[src/rtl/spi_slave_frame_ctrl.sv]
`default_nettype none
// ============================================================================
//  Module      : spi_slave_frame_ctrl
//  Description : SPI slave front end for the single-port command RAM.
//                Deserialises MOSI frames of DATA_W+2 bits {op[1:0], payload}
//                into rx_data with a one-cycle rx_valid strobe. After a
//                read-data frame it waits for the RAM reply (tx_data/tx_valid)
//                and shifts the word out on MISO, MSB first.
//  Ports       : clk, rst        - system/SPI bit clock, sync active-high reset
//                ss_n, mosi      - slave select (active-low), serial command in
//                miso            - serial read data out, 0 when idle
//                rx_data/rx_valid- assembled command and strobe to the RAM
//                tx_data/tx_valid- read word and strobe from the RAM
//  Revision    : 1.0 - initial release
// ============================================================================
module spi_slave_frame_ctrl #(
    parameter int DATA_W = 8
) (
    input  logic              clk,
    input  logic              rst,
    input  logic              ss_n,
    input  logic              mosi,
    output logic              miso,
    output logic [DATA_W+1:0] rx_data,
    output logic              rx_valid,
    input  logic [DATA_W-1:0] tx_data,
    input  logic              tx_valid
);

    localparam int FW  = DATA_W + 2;
    localparam int BCW = $clog2(FW + 1);
    localparam int TCW = $clog2(DATA_W + 1);

    localparam logic [BCW-1:0] C_LAST_BIT = BCW'(FW - 1);
    localparam logic [TCW-1:0] C_TX_BITS  = TCW'(DATA_W);

    localparam logic [2:0] S_IDLE      = 3'd0;
    localparam logic [2:0] S_CHK_CMD   = 3'd1;
    localparam logic [2:0] S_WRITE     = 3'd2;
    localparam logic [2:0] S_READ_ADD  = 3'd3;
    localparam logic [2:0] S_READ_DATA = 3'd4;
    localparam logic [2:0] S_SEND      = 3'd5;
    localparam logic [2:0] S_WAIT_END  = 3'd6;

    logic [2:0]        state_q,        state_d;
    logic [FW-1:0]     shift_q,        shift_d;
    logic [BCW-1:0]    bit_cnt_q,      bit_cnt_d;
    logic [FW-1:0]     rx_data_q,      rx_data_d;
    logic              rx_valid_q,     rx_valid_d;
    logic              miso_q,         miso_d;
    logic              rd_addr_seen_q, rd_addr_seen_d;
    logic [DATA_W-1:0] tx_shift_q,     tx_shift_d;
    logic              tx_active_q,    tx_active_d;
    logic [TCW-1:0]    tx_cnt_q,       tx_cnt_d;

    // Frame bit shifted in this cycle; only meaningful in receive states.
    logic [FW-1:0]     shift_next;
    assign shift_next = {shift_q[FW-2:0], mosi};

    always_comb begin
        state_d        = state_q;
        shift_d        = shift_q;
        bit_cnt_d      = bit_cnt_q;
        rx_data_d      = rx_data_q;
        rx_valid_d     = 1'b0;
        miso_d         = miso_q;
        rd_addr_seen_d = rd_addr_seen_q;
        tx_shift_d     = tx_shift_q;
        tx_active_d    = tx_active_q;
        tx_cnt_d       = tx_cnt_q;

        // Deselect wins over everything: partial frames and SENDs are dropped
        // without touching rx_data or rd_addr_seen.
        if (state_q != S_IDLE && ss_n) begin
            state_d     = S_IDLE;
            miso_d      = 1'b0;
            tx_active_d = 1'b0;
        end else begin
            case (state_q)
                S_IDLE: begin
                    miso_d = 1'b0;
                    if (!ss_n) begin
                        state_d   = S_CHK_CMD;
                        bit_cnt_d = '0;
                    end
                end

                S_CHK_CMD: begin
                    shift_d   = shift_next;
                    bit_cnt_d = BCW'(1);
                    if (!mosi)
                        state_d = S_WRITE;
                    else if (!rd_addr_seen_q)
                        state_d = S_READ_ADD;
                    else
                        state_d = S_READ_DATA;
                end

                S_WRITE, S_READ_ADD, S_READ_DATA: begin
                    shift_d = shift_next;
                    if (bit_cnt_q == C_LAST_BIT) begin
                        rx_data_d  = shift_next;
                        rx_valid_d = 1'b1;
                        if (state_q == S_READ_DATA) begin
                            state_d        = S_SEND;
                            rd_addr_seen_d = 1'b0;
                            tx_active_d    = 1'b0;
                        end else begin
                            state_d = S_WAIT_END;
                            if (state_q == S_READ_ADD)
                                rd_addr_seen_d = 1'b1;
                        end
                    end else begin
                        bit_cnt_d = bit_cnt_q + BCW'(1);
                    end
                end

                S_SEND: begin
                    if (!tx_active_q) begin
                        if (tx_valid) begin
                            miso_d      = tx_data[DATA_W-1];
                            tx_shift_d  = {tx_data[DATA_W-2:0], 1'b0};
                            tx_active_d = 1'b1;
                            tx_cnt_d    = TCW'(1);
                        end
                    end else if (tx_cnt_q == C_TX_BITS) begin
                        // Last bit has had its cycle on the pin.
                        miso_d      = 1'b0;
                        tx_active_d = 1'b0;
                        state_d     = S_WAIT_END;
                    end else begin
                        miso_d     = tx_shift_q[DATA_W-1];
                        tx_shift_d = {tx_shift_q[DATA_W-2:0], 1'b0};
                        tx_cnt_d   = tx_cnt_q + TCW'(1);
                    end
                end

                S_WAIT_END: begin
                    miso_d = 1'b0;
                end

                default: begin
                    state_d = S_IDLE;
                    miso_d  = 1'b0;
                end
            endcase
        end
    end

    always_ff @(posedge clk) begin
        if (rst) begin
            state_q        <= S_IDLE;
            shift_q        <= '0;
            bit_cnt_q      <= '0;
            rx_data_q      <= '0;
            rx_valid_q     <= 1'b0;
            miso_q         <= 1'b0;
            rd_addr_seen_q <= 1'b0;
            tx_shift_q     <= '0;
            tx_active_q    <= 1'b0;
            tx_cnt_q       <= '0;
        end else begin
            state_q        <= state_d;
            shift_q        <= shift_d;
            bit_cnt_q      <= bit_cnt_d;
            rx_data_q      <= rx_data_d;
            rx_valid_q     <= rx_valid_d;
            miso_q         <= miso_d;
            rd_addr_seen_q <= rd_addr_seen_d;
            tx_shift_q     <= tx_shift_d;
            tx_active_q    <= tx_active_d;
            tx_cnt_q       <= tx_cnt_d;
        end
    end

    assign miso     = miso_q;
    assign rx_data  = rx_data_q;
    assign rx_valid = rx_valid_q;

endmodule
`default_nettype wire

[config.mk]
export PLATFORM = ihp-sg13g2
export DESIGN_NAME = spi_slave_frame_ctrl
export DESIGN_NICKNAME = d
export VERILOG_FILES = /design/src/rtl/spi_slave_frame_ctrl.sv
export SDC_FILE = /design/constraint.sdc
export NUM_CORES = 1
export LEC_CHECK = 0
export ABC_AREA = 1
export BUFFER_PORTS_ARGS = -buffer_cell sg13g2_buf_4
export CAP_MARGIN = 25
export CORE_ASPECT_RATIO = 1.75
export CORE_MARGIN = 18
export CORE_UTILIZATION = 55
export DETAILED_ROUTE_END_ITERATION = 7
export GPL_TIMING_DRIVEN = 0
export PLACE_DENSITY_LB_ADDON = 0.05
export SYNTH_ARGS = -nofsm -noshare
export SYNTH_HDL_FRONTEND = slang
export SYNTH_SLANG_ARGS = --single-unit
[constraint.sdc]
create_clock -name clk -period 2.4 [get_ports clk]
set_input_delay 0.36 -clock clk [delete_from_list [all_inputs] [get_ports clk]]
set_output_delay 0.36 -clock clk [all_outputs]
set_load 0.005 [all_outputs]
==> results of run 1 <==
[layout make-up]
type | instances | share of cell area
multi-input cells | 195 | 0.3607
repair buffers | 34 | 0.08358
clock inverters | 7 | 0.007698
clock buffers | 9 | 0.02639
tie cells | 41 | 0.06012
flip-flops and latches | 41 | 0.4058
inverters | 22 | 0.03116
plain buffers | 9 | 0.02456
[kinds of logic (layout without fill, tap and decap cells)]
group	Yosys count	in the layout	share of synthesized area
other	1	41	0.001780
and+or+nand+nor	152	152	0.3382
buffers and inverters	31	81	0.06765
AOI/OAI and AO/OA	43	43	0.09969
DFF	41	41	0.4927
[worst max-delay path: cells and delay by family (launching register included)]
kind / cells / cell delay, ns
buffers and inverters: 5 / 0.70
flip-flops: 1 / 0.21
AO/OA/AOI/OAI: 1 / 0.07
AND/OR/NAND/NOR: 4 / 0.49
[registers in the layout, summed over array words and instances, names as in the netlist]
| register | count |
|---|---|
| state_q | 3 |
| bit_cnt_q | 4 |
| miso | 1 |
| rd_addr_seen_q | 1 |
| shift_q | 9 |
| tx_cnt_q | 4 |
| rx_data | 10 |
| tx_shift_q | 7 |
| tx_active_q | 1 |
| rx_valid | 1 |
[worst paths after layout]
path	from	endpoint	slack, ns	cells past startpoint
max	tx_active_q$_SDFFE_PP0P_	tx_cnt_q[1]$_SDFFE_PP0P_	0.80	10
max reg2reg	tx_active_q$_SDFFE_PP0P_	tx_cnt_q[1]$_SDFFE_PP0P_	0.80	10
min	bit_cnt_q[2]$_SDFFE_PP0P_	bit_cnt_q[2]$_SDFFE_PP0P_	0.30	2
min reg2reg	bit_cnt_q[2]$_SDFFE_PP0P_	bit_cnt_q[2]$_SDFFE_PP0P_	0.30	2
[layer usage]
metal / track usage / vias up / routed length (µm)
Metal5: 0 / - / 0
Metal4: 0.001664 / 0 / 328
Metal3: 0.07734 / 41 / 2265
Metal2: 0.2277 / 814 / 4332
Metal1: - / 1020 / -
[placed cells by master, fill, tap and decap left out]
cell,netlist,layout
nor2b_1,21,21
buf_8,3,3
a21oi_1,23,23
inv_2,2,2
nor2b_2,1,1
nor2_2,25,25
inv_8,2,2
dfrbpq_1,41,41
or2_1,1,1
a21oi_2,3,3
nor2_1,24,24
nand2_2,9,9
inv_1,17,24
buf_4,1,33
buf_1,5,16
inv_4,1,1
nand2_1,40,40
o21ai_1,17,17
nand2b_1,6,6
tiehi,1,41
nor3_2,7,7
nand3_1,5,5
nor3_1,13,13
[power by group through the flow]
stage | clock network [mW] | registers [mW] | logic, mW
floorplan | 0 | 1.08 | 0.294
global placement | 0 | 1.09 | 0.359
detailed placement | 0 | 1.10 | 0.379
CTS | 0.317 | 1.08 | 0.383
global route | 0.343 | 1.09 | 0.432
finish | 0.310 | 1.08 | 0.385
[synth_stat cells, types with 2 or more instances]
| master | count | area share |
|---|---|---|
| nor2_1 | 24 | 0.043 |
| nor2_2 | 25 | 0.067 |
| a21oi_2 | 3 | 0.011 |
| inv_2 | 2 | 0.0036 |
| dfrbpq_1 | 41 | 0.49 |
| a21oi_1 | 23 | 0.051 |
| o21ai_1 | 17 | 0.038 |
| buf_1 | 5 | 0.0089 |
| nor3_1 | 13 | 0.029 |
| buf_8 | 3 | 0.017 |
| nand2b_1 | 6 | 0.013 |
| inv_1 | 17 | 0.023 |
| nand3_1 | 5 | 0.011 |
| nand2_2 | 9 | 0.024 |
| nand2_1 | 40 | 0.071 |
| inv_8 | 2 | 0.0089 |
| nor3_2 | 7 | 0.028 |
| nor2b_1 | 21 | 0.047 |
[metrics by stage]
stage            util  setup WS (ns)  area, µm²  instances  hold slack, ns
2_1_floorplan       -          1.387       4367        308          0.2718
3_3_place_gp   0.6618          1.214       4701        331          0.2970
3_5_place_dp   0.6731         0.8434       4781        342          0.2928
4_1_cts        0.6968         0.8063       4950        358          0.3050
5_1_grt        0.6968         0.6363       4950        358          0.3051
6_report       0.6968         0.8031       4950        358          0.3050
==> run metrics, run 1 <==
status=completed; crit-path max FO=8; DRC Markers=0; slew of the pin with the lowest slew margin=0.2679 ns; post-cts resize count=0; Min Clock Period, post-route=1.597 ns; CP max stage delay=0.23 ns; Fmax=626.2 MHz; Clk Latency, worst-skew pair=0.23 ns; DR vias/cell=5.237; Chip Height=149.9 µm; Root Buffer=buf_4; synthesized area=4077 µm²; Yosys warnings=1; critical path cell sequence=buf_8 > buf_1 > inv_8 > nand2b_1 > nand3_1 > nor2_2 > buf_8 > buf_1 > nand2_2 > a21oi_2; switch share=0.2554; Yosys cell types=23; Worst path slowest cell=buf_1; DR vias=1,875; Top FF cell, synth=dfrbpq_1; Total GRT Usage=0.07039; Lkg Pwr=157.4 nW; first-pass iteration count of the detailed router=4; fill count=372; Psw=454.2 µW; global-route wire length before repair=11,380 µm; Post-DP HPWL=5588 µm; Critical Path Source Type=flop; cell area power density=359.3 nW/µm²; clock share of power=0.174; total routed wirelength=6926 µm; Antenna Cells=0; Final Hold Viols=0; Worst Setup Path Type=reg2reg; die area=15,150 µm²; drt initial violations=156; total gr overflow=0; Pwr Total=1.779 mW; Post-CTS Setup Bufs=0; Die W=101.1 µm; Layout Nets=366; FF/Latch Area=2009 µm²; Avg WL per Cell=19.35 µm; TNS Setup=0 ns; Max Slew Vio Count=0; Final Skew=0.007680 ns; pins over their fanout limit=0; n_taps=0; row cnt=29; design internal power=1.324 mW; CTS clk-pin slew, worst paths=0.05 ns; Seq pwr share=0.609; Yosys reg bits=41; Comb pwr share=0.217; CTS buffer count=9; Rel. slew slack=0.8932; Tcrit/Tclk final=0.6654; share of cells above drive strength 1=0.2402; worst hold path class=reg2reg; synthesized instance count=268; vias in the first global route=1,849; worst vdd ir=3.946 mV; Clock Path Buffers=2; initial core utilization=0.5739; critical path endpoint category=flop; RSZ-0062 raised after global routing=false; P&R area growth vs syn=21.41%; WP data arrival=1.70 ns; ANT nets after route=0; core area=7103 µm²; Post-CTS Hold Fix Bufs=0; largest net degree at the start of global routing=9; syn avg cell area=15.21 µm²; Critical Path RT=2.50 ns; area of the multi-input gates=1785 µm²; max-cap violation count=0; sequential area share after synthesis=0.4927; Ports=25; Final GP Congestion=0.4718; Clock Sinks=41; CTS tree=built; final setup vio count=0; initial antenna violation count=0; Port Buffers=23; H-tree Lvls=3
(Power assumes the default switching activity.)
==> inputs of run 2 (changes only) <==
- CORE_UTILIZATION: 55 -> 53
- clock period: 2.4 -> 1.3 ns (I/O delays scaled with it)
==> run metrics, run 2 (synthesis results as in run 1) <==
Worst Setup Path Type=reg2reg; critical path startpoint=state_q[1]$_SDFFE_PP0P_; CP max stage delay=0.25 ns; critical path endpoint category=flop; final setup vio count=0; Total GRT Usage=0.06944; fill count=409; total gr overflow=0; Critical Path RT=1.40 ns; DRC Markers=0; WP data arrival=1.29 ns; Clock Sinks=41; status=completed; Tcrit/Tclk final=0.9114; die area=15,550 µm²; Reg-to-Reg Start=state_q[1]$_SDFFE_PP0P_; CTS clk-pin slew, worst paths=0.04 ns; Final GP Congestion=0.4646; RR Endpoint=shift_q[7]$_SDFFE_PP0P_; worst hold path class=in2reg; Lkg Pwr=174.2 nW; critical path cell sequence=nor2_2 > nor2b_2 > nor2_2 > nand2_2 > buf_2 > buf_4 > buf_2 > o21ai_1 > a21oi_1; share of cells above drive strength 1=0.2624; H-tree Lvls=3; Metal2 global-route usage=0.2211; most frequent cells in the layout=tiehi, nand2_1, dfrbpq_1; vias in the first global route=1,833; Final Hold Viols=0; pins over their fanout limit=0; Layout Nets=370; GRT busiest layer=Metal2; CTS tree=built; Port Buffers=23; max FFs per register=10; DP Cell Count=342; Clk Latency, worst-skew pair=0.23 ns; DR vias=1,839; total routed wirelength=7129 µm; final instance area=5026 µm²; critical path depth=9; Die W=102.3 µm; flop-to-flop setup slack=0.12 ns; Metal3 usage in global routing=0.07669; crit-path max FO=8; Worst path slowest cell=dfrbpq_2; Min Clock Period, post-route=1.185 ns; Hold Worst Slack=0.1584 ns; Critical Path Source Type=flop; Rel. slew slack=0.8897; CP endpoint=shift_q[7]$_SDFFE_PP0P_; Post-DP HPWL=5836 µm; Chip Height=152.0 µm; global-route wire length before repair=11,460 µm; Reg2Reg Depth=9; Max Slew Vio Count=0; largest net degree at the start of global routing=9; Metal4 Usage GRT=0; Post-DP Area=4781 µm²; drt initial violations=126; row cnt=30; RSZ-0062 raised after global routing=false; cell area power density=656.2 nW/µm²; largest delay contributor family on the critical path=buffers and inverters; Root Buffer=buf_4; final cell count without fillers=362; initial antenna violation count=0; Clock Path Buffers=2; Pwr Total=3.298 mW; Fmax=844.0 MHz; commonest non-fill, non-tap cell in the layout=tiehi; slew of the pin with the lowest slew margin=0.2767 ns; worst vdd ir=8.062 mV; ANT nets after route=0; P&R area growth vs syn=23.28%; Final Skew=0.008299 ns; Antenna Cells=0; first-pass iteration count of the detailed router=4; initial core utilization=0.5467; pre-CTS setup slack=-0.2719 ns; Ports=25; Avg WL per Cell=19.69 µm; DR vias/cell=5.080; max-cap violation count=0; Final WS setup=0.1152 ns; core area=7457 µm²; Crit path buffers/inverters=3; n_taps=0; CTS buffer count=9; Post-CTS Hold Fix Bufs=0
run 2: through the flow:
step,utilization,setup TNS (ns)
after floorplan,-,0
after global placement,0.6304,0
after detailed placement,0.6411,-2.599
after CTS,0.6674,0
after global routing,0.6740,0
final,0.6740,0
run 2: routing by layer:
metal | share of wire | vias to the layer above | wire length [µm]
Metal1 | - | 1029 | -
Metal2 | 0.65 | 772 | 4615
Metal3 | 0.31 | 38 | 2234
Metal4 | 0.039 | 0 | 279
Metal5 | 0 | - | 0
run 2: worst min-delay path by stage:
stage                                    from                        end  depth (start not counted)
global route                             mosi    rx_data[0]$_SDFFE_PP0P_                          3
finish                                   mosi    rx_data[0]$_SDFFE_PP0P_                          3
global placement      shift_q[8]$_SDFFE_PP0P_    shift_q[8]$_SDFFE_PP0P_                          2
CTS                                      mosi    rx_data[0]$_SDFFE_PP0P_                          3
detailed placement    shift_q[8]$_SDFFE_PP0P_    shift_q[8]$_SDFFE_PP0P_                          2
floorplan           bit_cnt_q[2]$_SDFFE_PP0P_  bit_cnt_q[2]$_SDFFE_PP0P_                          2
run 2: worst reg2reg max path, stage delays in order (launching register included):
cell and delay [ns]:
dfrbpq_2 0.25, nor2_2 0.08, nor2b_2 0.09, nor2_2 0.06
nand2_2 0.05, buf_2 0.14, buf_4 0.13, buf_2 0.12
o21ai_1 0.08, a21oi_1 0.07
run 2: layout make-up:
cell class,count,area (µm²),share of cell area
buffer,9,121.6,0.02419
tie,41,297.6,0.05921
clock inverter,7,38.10,0.007581
multi-input combinational,195,1785,0.3552
inverter,22,154.2,0.03069
sequential,41,2014,0.4007
timing repair buffer,38,484.4,0.09639
clock buffer,9,130.6,0.02599
run 2: repair_timing:
action | CTS | global route
pin swaps | 2 | 1
cloned | 0 | 0
setup buffers | 1 | 3
resized for setup | 7 | 7
endpoints found under the setup margin | 24 | 18
run 2: power breakdown:
group	switching [mW]	internal, mW
sequential	0.0974	1.91
clock	0.298	0.270
combinational	0.443	0.282
==> inputs of run 3 (changes only) <==
- CORE_UTILIZATION: 53 -> 55
- clock period: 1.3 -> 1.2 ns (I/O delays scaled with it)
==> run metrics, run 3 (synthesis results as in run 1) <==
Crit path buffers/inverters=6; Reg2Reg Depth=11; final cell count without fillers=373; DR vias/cell=5.327; global-route wire length before repair=11,640 µm; cell area power density=701.7 nW/µm²; CTS clk-pin slew, worst paths=0.05 ns; die area=15,150 µm²; worst hold path class=in2reg; Chip Height=149.9 µm; Critical Path Source Type=flop; final core occ=0.7331; P&R area growth vs syn=27.73%; max-cap violation count=0; Worst Setup Path Type=reg2reg; Clock Path Buffers=2; RR Endpoint=tx_cnt_q[3]$_SDFFE_PP0P_; Max Slew Vio Count=0; fill count=347; Final GP Congestion=0.4718; CTS tree=built; DR vias=1,987; DP Cell Count=342; Final Skew=0.008763 ns; largest delay contributor family on the critical path=buffers and inverters; Lkg Pwr=148.0 nW; vias in the first global route=1,873; final setup vio count=0; Final Hold Viols=0; destination of the worst hold path=rx_data[0]$_SDFFE_PP0P_; Layout Nets=381; core area=7103 µm²; Antenna Cells=0; critical path cell sequence=buf_8 > buf_8 > inv_8 > nand2b_2 > nand3_1 > buf_1 > buf_1 > buf_2 > nor3_2 > nor2_1 > nor2_1; first-pass iteration count of the detailed router=4; initial core utilization=0.5739; Root Buffer=buf_4; Clk Latency, worst-skew pair=0.23 ns; CP max stage delay=0.20 ns; H-tree Lvls=3; slew of the pin with the lowest slew margin=0.2589 ns; total routed wirelength=7195 µm; n_taps=0; Critical Path RT=1.30 ns; total gr overflow=0; Min Clock Period, post-route=1.133 ns; flop-to-flop setup slack=0.07 ns; WP data arrival=1.24 ns; worst vdd ir=9.447 mV; pins over their fanout limit=0; critical path endpoint category=flop; row cnt=29; Post-DP HPWL=5588 µm; Avg WL per Cell=19.29 µm; Worst path slowest cell=dfrbpq_2; origin of the worst min-delay path=mosi; Reg-to-Reg Start=tx_active_q$_SDFFE_PP0P_; ANT nets after route=0; max FFs per register=10; Die W=101.1 µm; DRC Markers=0; CTS buffer count=9; commonest non-fill, non-tap cell in the layout=tiehi; Port Buffers=23; largest net degree at the start of global routing=9; initial antenna violation count=0; Fmax=882.6 MHz; Total GRT Usage=0.07198; Rel. slew slack=0.8967; WHS Path Cells=3; crit-path max FO=8; TNS Setup=0 ns; Tcrit/Tclk final=0.9442; Pwr Total=3.654 mW; Ports=25; most frequent cells in the layout=tiehi, nand2_1, dfrbpq_1; Clock Sinks=41; share of cells above drive strength 1=0.2815; status=completed; drt initial violations=174
[run 3: cell type report]
cell class	instances	area (µm²)	area share
clock buffer	9	130.6	0.02509
clock inverter	7	38.10	0.007317
sequential	41	2016	0.3871
tie	41	297.6	0.05714
multi-input combinational	195	1816	0.3488
timing repair buffer	49	633.2	0.1216
buffer	9	121.6	0.02334
inverter	22	154.2	0.02962
[run 3: worst max-delay path by stage]
stage	start	endpoint	cells past startpoint
2_1_floorplan	state_q[1]$_SDFFE_PP0P_	tx_cnt_q[1]$_SDFFE_PP0P_	8
3_3_place_gp	state_q[1]$_SDFFE_PP0P_	tx_shift_q[2]$_SDFFE_PP0P_	8
3_5_place_dp	tx_active_q$_SDFFE_PP0P_	tx_shift_q[1]$_SDFFE_PP0P_	10
4_1_cts	tx_active_q$_SDFFE_PP0P_	tx_cnt_q[3]$_SDFFE_PP0P_	11
5_1_grt	bit_cnt_q[1]$_SDFFE_PP0P_	state_q[2]$_SDFFE_PP0P_	8
6_report	tx_active_q$_SDFFE_PP0P_	tx_cnt_q[3]$_SDFFE_PP0P_	11
[run 3: routing by layer]
metal	wire length (µm)	vias up	global-route usage
Metal1	-	1057	-
Metal2	4463	874	0.2334
Metal3	2389	52	0.07874
Metal4	315	4	0.001664
Metal5	26	-	0
[run 3: metrics by stage]
step / cell area [µm²] / hold WS, ns / setup slack, ns
floorplan: 4367 / 0.2718 / 0.2213
global placement: 4701 / 0.2970 / 0.08121
detailed placement: 4781 / 0.2928 / -0.3566
CTS: 5037 / 0.1332 / 0.01324
global route: 5207 / 0.1203 / -0.03993
finish: 5207 / 0.1439 / 0.06701
[run 3: power breakdown]
| part | switching [mW] | internal (mW) | total [mW] |
|---|---|---|---|
| Sequential | 0.106 | 2.07 | 2.17 |
| Combinational | 0.506 | 0.359 | 0.865 |
| Clock | 0.321 | 0.293 | 0.614 |
[run 3: timing repair]
item | 4_1_cts | 5_1_grt
pin swaps | 2 | 5
endpoints found under the setup margin | 26 | 21
resized for setup | 14 | 15
setup buffers | 5 | 10
hold buffers | 0 | 0
[run 3: tightest hold or removal path, cell delays in order]
cell,delay [ns]
buf_4,0.07
nor2_2,0.05
nor3_1,0.04
